--- src/rtl/rd_rotate_buf_ctrl.sv ---
// rd_rotate_buf_ctrl: ping-pong 64x64 tile rotate-buffer sequencer (256-bit beats in, rotated 32-bit pixels out).
// Optional macro ROT_MIRROR_EN adds rot_mirror, which flips the output column before the rotation mapping.
module rd_rotate_buf_ctrl #(
    parameter int WR_DATA_WIDTH = 256,
    parameter int RD_DATA_WIDTH = 32,
    parameter int TILE_LOG2     = 6,
    parameter int WR_ADDR_WIDTH = 2*TILE_LOG2+1-3,
    parameter int RD_ADDR_WIDTH = 2*TILE_LOG2+1
) (
    input  logic                     clk,
    input  logic                     rst,
    input  logic                     in_valid,
    output logic                     in_ready,
    input  logic [WR_DATA_WIDTH-1:0] in_data,
    input  logic [1:0]               rot_mode,
`ifdef ROT_MIRROR_EN
    input  logic                     rot_mirror,
`endif
    output logic                     buf_wr_en,
    output logic [WR_ADDR_WIDTH-1:0] buf_wr_addr,
    output logic [WR_DATA_WIDTH-1:0] buf_wr_data,
    output logic [RD_ADDR_WIDTH-1:0] buf_rd_addr,
    input  logic [RD_DATA_WIDTH-1:0] buf_rd_data,
    output logic                     out_valid,
    input  logic                     out_ready,
    output logic [RD_DATA_WIDTH-1:0] out_data,
    output logic                     out_last,
    output logic                     tile_done,
    output logic                     busy
);

    localparam int WCNT_W = WR_ADDR_WIDTH - 1;
    localparam int NPIX_W = 2 * TILE_LOG2;

    typedef enum logic [1:0] { R_IDLE, R_RUN, R_DRAIN } rd_state_e;

    logic [1:0]               r_bank_full;
    logic                     r_wbank;
    logic [WCNT_W-1:0]        r_wcnt;
    logic                     r_buf_wr_en;
    logic                     r_wr_last;
    logic [WR_ADDR_WIDTH-1:0] r_buf_wr_addr;
    logic [WR_DATA_WIDTH-1:0] r_buf_wr_data;

    rd_state_e                r_state;
    rd_state_e                w_state_nxt;
    logic                     r_rbank;
    logic [1:0]               r_mode;
    logic [NPIX_W-1:0]        r_n;
    logic                     r_inflight;
    logic                     r_inflight_last;

    logic [RD_DATA_WIDTH-1:0] r_fifo_data [2];
    logic [1:0]               r_fifo_last;
    logic                     r_fifo_wptr;
    logic                     r_fifo_rptr;
    logic [1:0]               r_fifo_cnt;

    logic                     w_accept;
    logic                     w_pop;
    logic                     w_issue;
    logic                     w_release;
    logic                     w_room;
    logic [TILE_LOG2-1:0]     w_i;
    logic [TILE_LOG2-1:0]     w_j;
    logic [TILE_LOG2-1:0]     w_row;
    logic [TILE_LOG2-1:0]     w_col;

    // ---------------- write side ----------------
    assign in_ready = !r_bank_full[r_wbank];
    assign w_accept = in_valid && in_ready;

    // NOTE: sequential state uses non-blocking assignments only, so every flop samples pre-edge values.
    always_ff @(posedge clk) begin
        if (rst) begin
            r_bank_full   <= '0;
            r_wbank       <= 1'b0;
            r_wcnt        <= '0;
            r_buf_wr_en   <= 1'b0;
            r_wr_last     <= 1'b0;
            r_buf_wr_addr <= '0;
            r_buf_wr_data <= '0;
        end else begin
            r_buf_wr_en <= w_accept;
            r_wr_last   <= w_accept && (r_wcnt == '1);
            if (w_accept) begin
                r_buf_wr_addr <= {r_wbank, r_wcnt};
                r_buf_wr_data <= in_data;
                r_wcnt        <= r_wcnt + 1'b1;
                if (r_wcnt == '1)
                    r_wbank <= ~r_wbank;
            end
            // The bank becomes readable on the edge that writes its final beat into the buffer.
            if (r_buf_wr_en && r_wr_last)
                r_bank_full[r_buf_wr_addr[WR_ADDR_WIDTH-1]] <= 1'b1;
            if (w_release)
                r_bank_full[r_rbank] <= 1'b0;
        end
    end

    assign buf_wr_en   = r_buf_wr_en;
    assign buf_wr_addr = r_buf_wr_addr;
    assign buf_wr_data = r_buf_wr_data;

    // ---------------- read side ----------------
    assign out_valid = (r_fifo_cnt != 2'd0);
    assign w_pop     = out_valid && out_ready;
    assign w_room    = ({1'b0, r_fifo_cnt} + {2'b00, r_inflight}) < (3'd2 + {2'b00, w_pop});

    // NOTE: every combinational output gets a default first, so no path can infer a latch.
    always_comb begin
        w_state_nxt = r_state;
        w_issue     = 1'b0;
        w_release   = 1'b0;
        case (r_state)
            R_IDLE: begin
                if (r_bank_full[r_rbank])
                    w_state_nxt = R_RUN;
            end
            R_RUN: begin
                w_issue = w_room;
                if (w_room && (r_n == '1))
                    w_state_nxt = R_DRAIN;
            end
            R_DRAIN: begin
                if ((r_fifo_cnt == 2'd0) && !r_inflight) begin
                    w_release   = 1'b1;
                    w_state_nxt = R_IDLE;
                end
            end
            default: w_state_nxt = R_IDLE;
        endcase
    end

`ifdef ROT_MIRROR_EN
    logic r_mirror;
    always_ff @(posedge clk) begin
        if (rst)
            r_mirror <= 1'b0;
        else if ((r_state == R_IDLE) && (w_state_nxt == R_RUN))
            r_mirror <= rot_mirror;
    end
    assign w_j = r_mirror ? ~r_n[TILE_LOG2-1:0] : r_n[TILE_LOG2-1:0];
`else
    assign w_j = r_n[TILE_LOG2-1:0];
`endif
    assign w_i = r_n[NPIX_W-1:TILE_LOG2];

    // Inverting a 6-bit index is the same as 63 - index.
    always_comb begin
        w_row = w_i;
        w_col = w_j;
        case (r_mode)
            2'd1:    begin w_row = ~w_j; w_col = w_i;  end
            2'd2:    begin w_row = ~w_i; w_col = ~w_j; end
            2'd3:    begin w_row = w_j;  w_col = ~w_i; end
            default: begin w_row = w_i;  w_col = w_j;  end
        endcase
    end

    assign buf_rd_addr = {r_rbank, w_row, w_col};

    always_ff @(posedge clk) begin
        if (rst) begin
            r_state         <= R_IDLE;
            r_rbank         <= 1'b0;
            r_mode          <= 2'd0;
            r_n             <= '0;
            r_inflight      <= 1'b0;
            r_inflight_last <= 1'b0;
            r_fifo_wptr     <= 1'b0;
            r_fifo_rptr     <= 1'b0;
            r_fifo_cnt      <= 2'd0;
        end else begin
            r_state    <= w_state_nxt;
            r_inflight <= w_issue;
            if ((r_state == R_IDLE) && (w_state_nxt == R_RUN))
                r_mode <= rot_mode;
            if (w_release)
                r_rbank <= ~r_rbank;
            if (w_issue) begin
                r_n             <= r_n + 1'b1;
                r_inflight_last <= (r_n == '1);
            end
            if (r_inflight)
                r_fifo_wptr <= ~r_fifo_wptr;
            if (w_pop)
                r_fifo_rptr <= ~r_fifo_rptr;
            case ({r_inflight, w_pop})
                2'b10:   r_fifo_cnt <= r_fifo_cnt + 1'b1;
                2'b01:   r_fifo_cnt <= r_fifo_cnt - 1'b1;
                default: r_fifo_cnt <= r_fifo_cnt;
            endcase
        end
    end

    // NOTE: FIFO payload is not reset; out_valid/out_last are qualified by the reset count instead.
    always_ff @(posedge clk) begin
        if (r_inflight) begin
            r_fifo_data[r_fifo_wptr] <= buf_rd_data;
            r_fifo_last[r_fifo_wptr] <= r_inflight_last;
        end
    end

    assign out_data  = r_fifo_data[r_fifo_rptr];
    assign out_last  = out_valid && r_fifo_last[r_fifo_rptr];
    assign tile_done = w_release;
    assign busy      = (|r_bank_full) || (r_state != R_IDLE);

endmodule

--- config.mk ---
export PLATFORM = asap7
export DESIGN_NAME = rd_rotate_buf_ctrl
export DESIGN_NICKNAME = d
export VERILOG_FILES = /design/src/rtl/rd_rotate_buf_ctrl.sv
export SDC_FILE = /design/constraint.sdc
export NUM_CORES = 1
export LEC_CHECK = 0
export BUFFER_PORTS_ARGS = -buffer_cell BUFx2_ASAP7_75t_R
export CAP_MARGIN = 20
export CORE_MARGIN = 0.5
export CORE_UTILIZATION = 40
export CORNER = BC
export CTS_CLUSTER_DIAMETER = 10
export DETAILED_ROUTE_END_ITERATION = 8
export PLACE_DENSITY = 0.67
export SLEW_MARGIN = 20
export SYNTH_ARGS = -nofsm -noshare
export SYNTH_HDL_FRONTEND = slang
export SYNTH_SLANG_ARGS = --single-unit
--- constraint.sdc ---
# times in ps, capacitances in fF
create_clock -name clk -period 390 [get_ports clk]
set_input_delay 78 -clock clk [delete_from_list [all_inputs] [get_ports clk]]
set_output_delay 78 -clock clk [all_outputs]
set_load 5 [all_outputs]
==> impl_metrics.ini, run 1 <==
[run_status]
outcome = finished, final reports clean

[yosys]
synth_area_um2 = 223
synth_flop_cell = DFFHQNx1
synth_cells = 1737
ys_types = 31
yosysTopAreaCell = DFFHQNx1
syn_nets = 2031
ys_ff_latch = 370
synth_area_per_cell_um2 = 0.128
yosysWarnings = 1
synth.top_cell.area_share = 0.484
async_flop_share = 0
yosys-top-cells-area = DFFHQNx1 48%, OA211x2 14%, AO21x1 14%
yosysSeqAreaShare = 0.484

[critical_path]
critPathCapture = out_data[30]
cp.depth = 4
slowest_delay_ps = 71
crit_buf_inv = 2
worst_r2r_endpoint = buf_wr_data[65]
cp_data_arrival_time_ps = 258
crit_fanout = 46
cp.required_ps = 312
crit_type = flop to output pin
reg2reg_depth = 5
worst_path_dominant_cell_family = flip-flops
cp-end-kind = output pin
rrSetupSlack_ps = 113
worstPathCellList = BUFx6f > NAND2x1 > OA21x2 > BUFx2
startpoint_type = flop
slowest_stage = DFFHQNx2
r2r_start = r_bank_full[0]

[global_routing]
track_usage = 0.105
grt_pass1_wl_um = 8430
grt_overflow_total = 0
grt_max_degree = 105
grt_pass1_vias = 16489

[drt]
wl_per_cell_um = 2.27
dr.pass1.iters = 7
route.detailed.drc = 0
wirelength_um = 5500
ant_nets = 0
first_iter_violations = 498
vias = 17387
vias_per_cell = 7.16

[clock_tree]
post_cts_resized = 0
root_buffer = BUFx8
htree_levels = 1
cts_tree = built
numCtsBuffers = 21
cts_setup_buffers = 0
clk_latency_ps = 69
clock_sinks = 370
clock_path_buffers = 3
hold_buffers = 0
clk_pin_slew_ps = 15

[timing]
slew_viol_final = 0
final-setup-viol-count = 0
grt_setup_unrepaired = no
fin_crit_sh = 0.862
final-hold-violation-count = 0
max_freq_ghz = 2.97
clock_skew_ps = 6.34
period_needed_ps = 336
tightest_slew_ps = 287
final.setup.tns_ps = 0
slew_headroom = 0.105

[floorplanning]
floorplan.rows = 87
die_y_um = 24.6
die_w_um = 24.6
dieArea_um2 = 605
start_util = 0.403
io_pins = 611
core-area_um2 = 553

[layout]
num_antenna_cells = 0
syn_to_final_growth_pct = 23.0
nets = 2535
drive_above_1_share = 0.458

[placed_design]
io_buffer_count = 610
hpwl_um = 3900
gp_congestion = 0.589

[pwr]
max-vdd-ir-drop_uv = 4730
power_density_mw_per_mm2 = 12600
p_total_uw = 3460
p_leak_uw = 0.162

[flow_run]
cap_violations = 0

[worst_hold_path]
hp-class = input port to flop
==> cell usage in the layout (no fill, tap or decap), types with 2 or more instances in the layout <==
cell | synthesis | layout
AND2x2 | 18 | 18
AND3x1 | 16 | 16
AND4x1 | 3 | 3
AO21x1 | 348 | 347
AO221x1 | 2 | 2
AOI21x1 | 6 | 6
BUFx12 | 0 | 3
BUFx16f | 0 | 18
BUFx2 | 121 | 609
BUFx24 | 0 | 4
BUFx3 | 29 | 11
BUFx6f | 1 | 12
BUFx8 | 0 | 3
DFFHQNx1 | 370 | 369
INVx1 | 325 | 324
INVx3 | 0 | 3
INVx5 | 0 | 2
NAND2x1 | 45 | 45
NOR2x1 | 76 | 75
NOR2x2 | 1 | 2
OA211x2 | 271 | 271
OA21x2 | 44 | 44
OAI21x1 | 6 | 6
OR2x2 | 3 | 3
OR3x1 | 9 | 9
OR4x1 | 11 | 11
OR5x1 | 5 | 5
XNOR2x2 | 5 | 5
XOR2x2 | 14 | 14
==> area by class of cell <==
cell class,count,area (µm²)
clock buffer,29,8.86
clock inverter,8,1.52
fill,2826,279
inverter,325,14.2
multi-input combinational,890,89.2
sequential,370,108
tap,174,5.07
timing repair buffer,633,47.2
==> kinds of logic (layout without fill, tap and decap cells) <==
| logic type | Yosys count | in the layout | share of synthesized area |
|---|---|---|---|
| AOI/OAI and AO/OA | 678 | 678 | 0.307 |
| xor gates and xnor gates | 20 | 20 | 0.0145 |
| DFF | 370 | 370 | 0.484 |
| buffers and inverters | 477 | 995 | 0.116 |
| and+or+nand+nor | 192 | 192 | 0.0785 |
==> registers in the layout, summed over array words and instances (netlist names), named ones only <==
signal,count
buf_wr_data,256
r_fifo_data,64
r_n,12
buf_wr_addr,10
r_wcnt,9
r_bank_full,2
r_fifo_cnt,2
r_fifo_last,2
r_mode,2
r_state,2
buf_wr_en,1
r_fifo_rptr,1
r_fifo_wptr,1
r_inflight,1
r_inflight_last,1
r_rbank,1
r_wbank,1
r_wr_last,1
==> worst min-delay path by stage <==
stage	from	endpoint	slack [ps]	cells after the start
floorplan	r_n[7]	r_n[7]	40	1
global placement	r_n[7]	r_n[7]	45	1
detailed placement	r_n[7]	r_n[7]	44	1
CTS	buf_rd_data[28]	r_fifo_data[1][28]	16	2
global route	buf_rd_data[1]	r_fifo_data[0][1]	16	2
finish	buf_rd_data[29]	r_fifo_data[1][29]	20	2
==> power by group <==
group          internal (µW)  switching [µW]  leakage, µW  total (µW)
Clock                    671             546      0.00968        1220
Combinational            318             349       0.0931         667
Sequential              1540            39.5       0.0597        1580
Total                   2530             934        0.162        3460
==> synthesized netlist by cell type, types with 2 or more instances <==
cell type / instances
AOI21x1: 6
NAND2x1: 45
AND4x1: 3
AO21x1: 348
DFFHQNx1: 370
XNOR2x2: 5
BUFx2: 121
INVx1: 325
OR3x1: 9
XOR2x2: 14
OAI21x1: 6
NOR2x1: 76
OA21x2: 44
OR2x2: 3
AND2x2: 18
AO221x1: 2
OR5x1: 5
OA211x2: 271
AND3x1: 16
BUFx3: 29
OR4x1: 11
==> per-layer routing <==
metal | track usage | vias up | wire length, µm
M1 | - | 6779 | -
M2 | 0.218 | 8957 | 1920
M3 | 0.192 | 1243 | 2400
M4 | 0.0631 | 408 | 790
M5 | 0.0442 | 0 | 390
M6 | 0 | 0 | 0
M7 | 0 | - | 0
==> stage by stage <==
step | std cells | hold slack [ps] | setup WS (ps) | util | area, µm²
3_5_place_dp | 2392 | 44.5 | 125 | 0.477 | 264
4_1_cts | 2429 | 15.7 | 53.8 | 0.496 | 274
6_report | 2429 | 19.8 | 53.8 | 0.496 | 274
2_1_floorplan | 1737 | 39.7 | 172 | - | 223
3_3_place_gp | 2392 | 44.8 | 126 | 0.477 | 264
5_1_grt | 2429 | 15.6 | 39.3 | 0.496 | 274
Note: power is estimated with default switching activity, not from simulation.
==> inputs of run 2 (changes only) <==
--- a/config.mk
+++ b/config.mk
@@ -5,6 +5,7 @@
 export SDC_FILE = /design/constraint.sdc
 export NUM_CORES = 1
 export LEC_CHECK = 0
+export ABC_AREA = 1
 export BUFFER_PORTS_ARGS = -buffer_cell BUFx2_ASAP7_75t_R
 export CAP_MARGIN = 20
 export CORE_MARGIN = 0.5
==> run 2 against run 1 <==
  * Non-clock buffer count is 2 higher
  * Die area is 0.90% lower
  * Worst hold slack worse by 2.6 ps
  * Final area is 0.21% higher
  * Largest cell class unchanged
  * Clock power hardly changed
==> impl_metrics.ini, run 2 <==
[timing]
timing.final.ws_setup_ps = 50.1
tightest_slew_ps = 225
slew_viol_final = 0
slew_headroom = 0.296
final.setup.tns_ps = 0
final-setup-viol-count = 0
clock_skew_ps = 4.93
max_freq_ghz = 2.94
fin_crit_sh = 0.872
period_needed_ps = 340
final-hold-violation-count = 0
grt_setup_unrepaired = no

[yosys]
ys_types = 24
synth_area_um2 = 221
synth_cells = 1729
ys_ff_latch = 370
yosysMostFrequentCell = OA21x2
synth_flop_cell = DFFHQNx1
yosys-top-cells-area = DFFHQNx1 49%, OA21x2 24%, INVx1 6.7%
synthTopCellsByCount = 530 x OA21x2, 370 x DFFHQNx1, 336 x INVx1, 120 x AO21x1, 118 x BUFx2
yosysTopAreaCell = DFFHQNx1
yosysSeqAreaShare = 0.489
syn_nets = 2023
synth.top_cell.area_share = 0.489
yosysWarnings = 1
async_flop_share = 0
synth_area_per_cell_um2 = 0.128

[floorplanning]
die_w_um = 24.5
io_pins = 611
start_util = 0.406
floorplan.rows = 86
dieArea_um2 = 600
die_y_um = 24.5
core-area_um2 = 544

[pwr]
p_leak_uw = 0.167
power_density_mw_per_mm2 = 12600
p_total_uw = 3450
max-vdd-ir-drop_uv = 4800

[placed_design]
gp_congestion = 0.603
io_buffer_count = 610
dp_slack_ps = 87.6
hpwl_um = 4100

[critical_path]
cp-end-kind = output pin
slowest_stage = DFFHQNx1
cp_data_arrival_time_ps = 262
crit_type = flop to output pin
cp.required_ps = 312
crit_fanout = 25
cp-startpoint = r_mode[0]
r2r_start = r_wbank
worstPathCellList = NOR2x1 > AO21x1 > XOR2x2 > BUFx2
startpoint_type = flop
slowest_delay_ps = 101
rrSetupSlack_ps = 120

[layout]
drive_above_1_share = 0.544
syn_to_final_growth_pct = 24.4
largest_reg_flops = 256
final_cell_mix = 612 x BUFx2, 530 x OA21x2, 369 x DFFHQNx1
nets = 2559
fillers = 2771
mostFrequentLayoutCell = BUFx2
num_antenna_cells = 0

[drt]
first_iter_violations = 299
wirelength_um = 5500
ant_nets = 0
vias_per_cell = 6.74
route.detailed.drc = 0
dr.pass1.iters = 4
wl_per_cell_um = 2.24
vias = 16531

[clock_tree]
clk_latency_ps = 69
numCtsBuffers = 22
cts_tree = built
clk_pin_slew_ps = 17
clock_sinks = 370
cts_setup_buffers = 0
clock_path_buffers = 3
hold_buffers = 0
post_cts_resized = 0
htree_levels = 1
root_buffer = BUFx8

[global_routing]
grt_overflow_total = 0
grt_pass1_vias = 15932
grt_pass1_wl_um = 8200
track_usage = 0.106
grt_max_degree = 98

[run_status]
outcome = finished, final reports clean

[worst_hold_path]
hp-class = input port to flop
min_from = buf_rd_data[30]

[flow_run]
cap_violations = 0
## run 2: cell types whose count changed after synthesis, sizes merged, moves of 13 or more
cell,before,now
OA21,44,530
OA211,271,5
AO21,348,120
AND3,16,46
BUF,152,123
NOR2,77,104
NAND2,46,32
AOI21,6,19
## run 2: worst paths after layout
| path | to | cells after the start |
|---|---|---|
| max | buf_rd_addr[7] | 4 |
| min | r_fifo_data[1][30] | 2 |
| min reg2reg | buf_wr_addr[7] | 1 |
| max reg2reg | buf_wr_data[87] | 6 |
## run 2: worst max-delay path: cells and delay by family (launching register included)
family / cells / cell delay [ps]
flip-flops: 1 / 101
XOR/XNOR: 1 / 24
AO/OA/AOI/OAI: 1 / 21
buffers and inverters: 1 / 20
AND/OR/NAND/NOR: 1 / 19
## run 2: per-stage QoR
| stage | hold WS [ps] | cells | instance area (µm²) | utilization |
|---|---|---|---|---|
| 2_1_floorplan | 35.1 | 1729 | 221 | - |
| 4_1_cts | 12.2 | 2452 | 275 | 0.505 |
| 3_5_place_dp | 36.9 | 2413 | 264 | 0.485 |
| 6_report | 17.3 | 2452 | 275 | 0.505 |
| 3_3_place_gp | 36.3 | 2413 | 264 | 0.485 |
| 5_1_grt | 12.5 | 2452 | 275 | 0.505 |
## run 2: cells by family after synthesis
| logic type | count (synthesis) | synth area share |
|---|---|---|
| AOI/OAI and AO/OA | 683 | 0.311 |
| buffers and inverters | 460 | 0.108 |
| and+or+nand+nor | 203 | 0.0831 |
| DFF | 370 | 0.489 |
| xor gates and xnor gates | 13 | 0.00944 |
## run 2: routing by layer
metal | up-vias | wire length [µm] | global-route usage
M7 | - | 0 | 0
M6 | 0 | 0 | 0
M1 | 6562 | - | -
M3 | 1088 | 2310 | 0.192
M5 | 0 | 488 | 0.0533
M4 | 367 | 757 | 0.0583
M2 | 8514 | 1940 | 0.225
## run 2: area by class of cell
cell class | count | area, µm² | area share
Multi-Input combinational cell | 899 | 89.1 | 0.325
Inverter | 337 | 14.8 | 0.0540
Timing Repair Buffer | 635 | 47.1 | 0.172
Tap cell | 172 | 5.02 | 0.0183
Sequential cell | 370 | 108 | 0.393
Clock inverter | 5 | 1.34 | 0.00488
Clock buffer | 34 | 9.27 | 0.0338
## run 2: where the power goes
group	internal, µW	leakage, µW	switching, µW
clock	689	0.00993	549
combinational	306	0.0971	350
sequential	1530	0.0596	27.4
total	2530	0.167	926
==> inputs of run 3 (changes only) <==
--- a/config.mk
+++ b/config.mk
@@ -8,7 +8,8 @@
 export ABC_AREA = 1
 export BUFFER_PORTS_ARGS = -buffer_cell BUFx2_ASAP7_75t_R
 export CAP_MARGIN = 20
-export CORE_MARGIN = 0.5
+export CORE_ASPECT_RATIO = 1.5
+export CORE_MARGIN = 1
 export CORE_UTILIZATION = 40
 export CORNER = BC
 export CTS_CLUSTER_DIAMETER = 10
==> run 3 against run 2 <==
  * Worst setup slack improved by 5.7 ps
  * Register-to-register slack improved by 10 ps
  * Combinational power barely moved
  * Clock-buffer cell count fell by 8
  * Non-clock buffer count rose by 7
  * Die area rose by 8.7%
  * Clock skew rose by 1.8 ps
  * Cell count rose by 1.5%
==> impl_metrics.ini, run 3 (same netlist as run 2, synthesis figures left out) <==
[run_status]
outcome = finished, final reports clean

[critical_path]
cp_data_arrival_time_ps = 256
worst_path_dominant_cell_family = flip-flops
startpoint_type = flop
crit_buf_inv = 1
slowest_delay_ps = 101
cp-end-kind = output pin
slowest_stage = DFFHQNx1
crit_fanout = 25
worstPathCellList = NOR2x1 > AO21x1 > XOR2x2 > BUFx2
cp.required_ps = 312
crit_type = flop to output pin

[clock_tree]
post_cts_resized = 0
hold_buffers = 0
clk_latency_ps = 68
root_buffer = BUFx8
numCtsBuffers = 19
htree_levels = 1
cts_tree = built
cts_setup_buffers = 0
clock_path_buffers = 3
clk_pin_slew_ps = 18
clock_sinks = 370

[drt]
route.detailed.drc = 0
wirelength_um = 5790
vias_per_cell = 6.64
dr.pass1.iters = 4
first_iter_violations = 266
ant_nets = 0
wl_per_cell_um = 2.33
vias = 16536

[flow_run]
cap_violations = 0

[floorplanning]
core-area_um2 = 547
dieArea_um2 = 652
io_pins = 611
die_w_um = 21.2
floorplan.rows = 106
die_y_um = 30.8
start_util = 0.404

[layout]
drive_above_1_share = 0.544
regArea_um2 = 108
nets = 2563
fillers = 2787
syn_to_final_growth_pct = 24.0
largest_reg_flops = 256
fin_util = 0.501
final_cell_mix = 611 x BUFx2, 530 x OA21x2, 369 x DFFHQNx1
mostFrequentLayoutCell = BUFx2
multi_input_area_um2 = 89.1
num_antenna_cells = 0
stdcell_area_um2 = 274

[pwr]
clock_power_share = 0.319
sw_frac_of_total = 0.270
p_leak_uw = 0.165
p_seq_frac = 0.478
power.internal_uw = 2380
max-vdd-ir-drop_uv = 4320
p_switching_uw = 880
combPwrFrac = 0.202
power_density_mw_per_mm2 = 11900

[global_routing]
grt_overflow_total = 0
grt_pass1_vias = 15625
track_usage = 0.103
grt_pass1_wl_um = 8680
grt_max_degree = 69

[placed_design]
post_dp_cell_area_um2 = 266
gp_congestion = 0.606
io_buffer_count = 610
hpwl_um = 4460

[timing]
max_freq_ghz = 2.99
fin_crit_sh = 0.857
grt_setup_unrepaired = no
tightest_slew_ps = 154
final.setup.tns_ps = 0
final-hold-violation-count = 0
slew_viol_final = 0
final-setup-viol-count = 0
slew_headroom = 0.519
period_needed_ps = 334
clock_skew_ps = 6.70

[worst_hold_path]
hp-class = input port to flop
## run 3: per-layer routing
layer	part of all wire	global-route usage	wire length [µm]
M7	0	0	0
M6	0	0	0
M5	0.063	0.0407	363
M4	0.17	0.0755	957
M3	0.41	0.183	2400
M2	0.36	0.214	2070
## run 3: worst register-to-register path: cells and delay by family, from the launching register on
| kind | cells | stage delay, ps |
|---|---|---|
| flops | 1 | 45 |
| simple gates | 1 | 15 |
| compound gates | 2 | 73 |
| buf+inv | 3 | 120 |
## run 3: stage by stage
| step | setup slack (ps) | hold slack, ps | power [µW] | cells |
|---|---|---|---|---|
| floorplan | 171 | 35.1 | 2060 | 1729 |
| global placement | 95.3 | 36.3 | 2260 | 2460 |
| detailed placement | 91.5 | 37.0 | 2260 | 2460 |
| CTS | 51.2 | 16.1 | 3280 | 2489 |
| global route | 40.6 | 15.7 | 3330 | 2489 |
| finish | 55.8 | 20.9 | 3260 | 2489 |
## run 3: power by group through the flow
| stage | clock (µW) | combinational [µW] | sequential [µW] |
|---|---|---|---|
| detailed placement | 0 | 659 | 1600 |
| floorplan | 0 | 458 | 1600 |
| finish | 1040 | 659 | 1560 |
| global placement | 0 | 656 | 1600 |
| CTS | 1050 | 661 | 1560 |
| global route | 1090 | 683 | 1560 |
## run 3: path summary, 6_finish.rpt
check | start | to | slack (ps) | cells past startpoint
setup reg to reg | r_wbank | buf_wr_data[229] | 130 | 6
hold reg to reg | buf_wr_addr[2] | buf_wr_addr[2] | 37 | 1
setup / recovery | r_mode[0] | buf_rd_addr[4] | 56 | 4
hold / removal | buf_rd_data[23] | r_fifo_data[1][23] | 21 | 2
## run 3: layout make-up
cell class,instances,share of cell area
Timing Repair Buffer,642,0.175
Clock buffer,26,0.0267
Clock inverter,3,0.00202
Multi-Input combinational cell,899,0.325
Sequential cell,370,0.394
Tap cell,212,0.0226
Inverter,337,0.0541
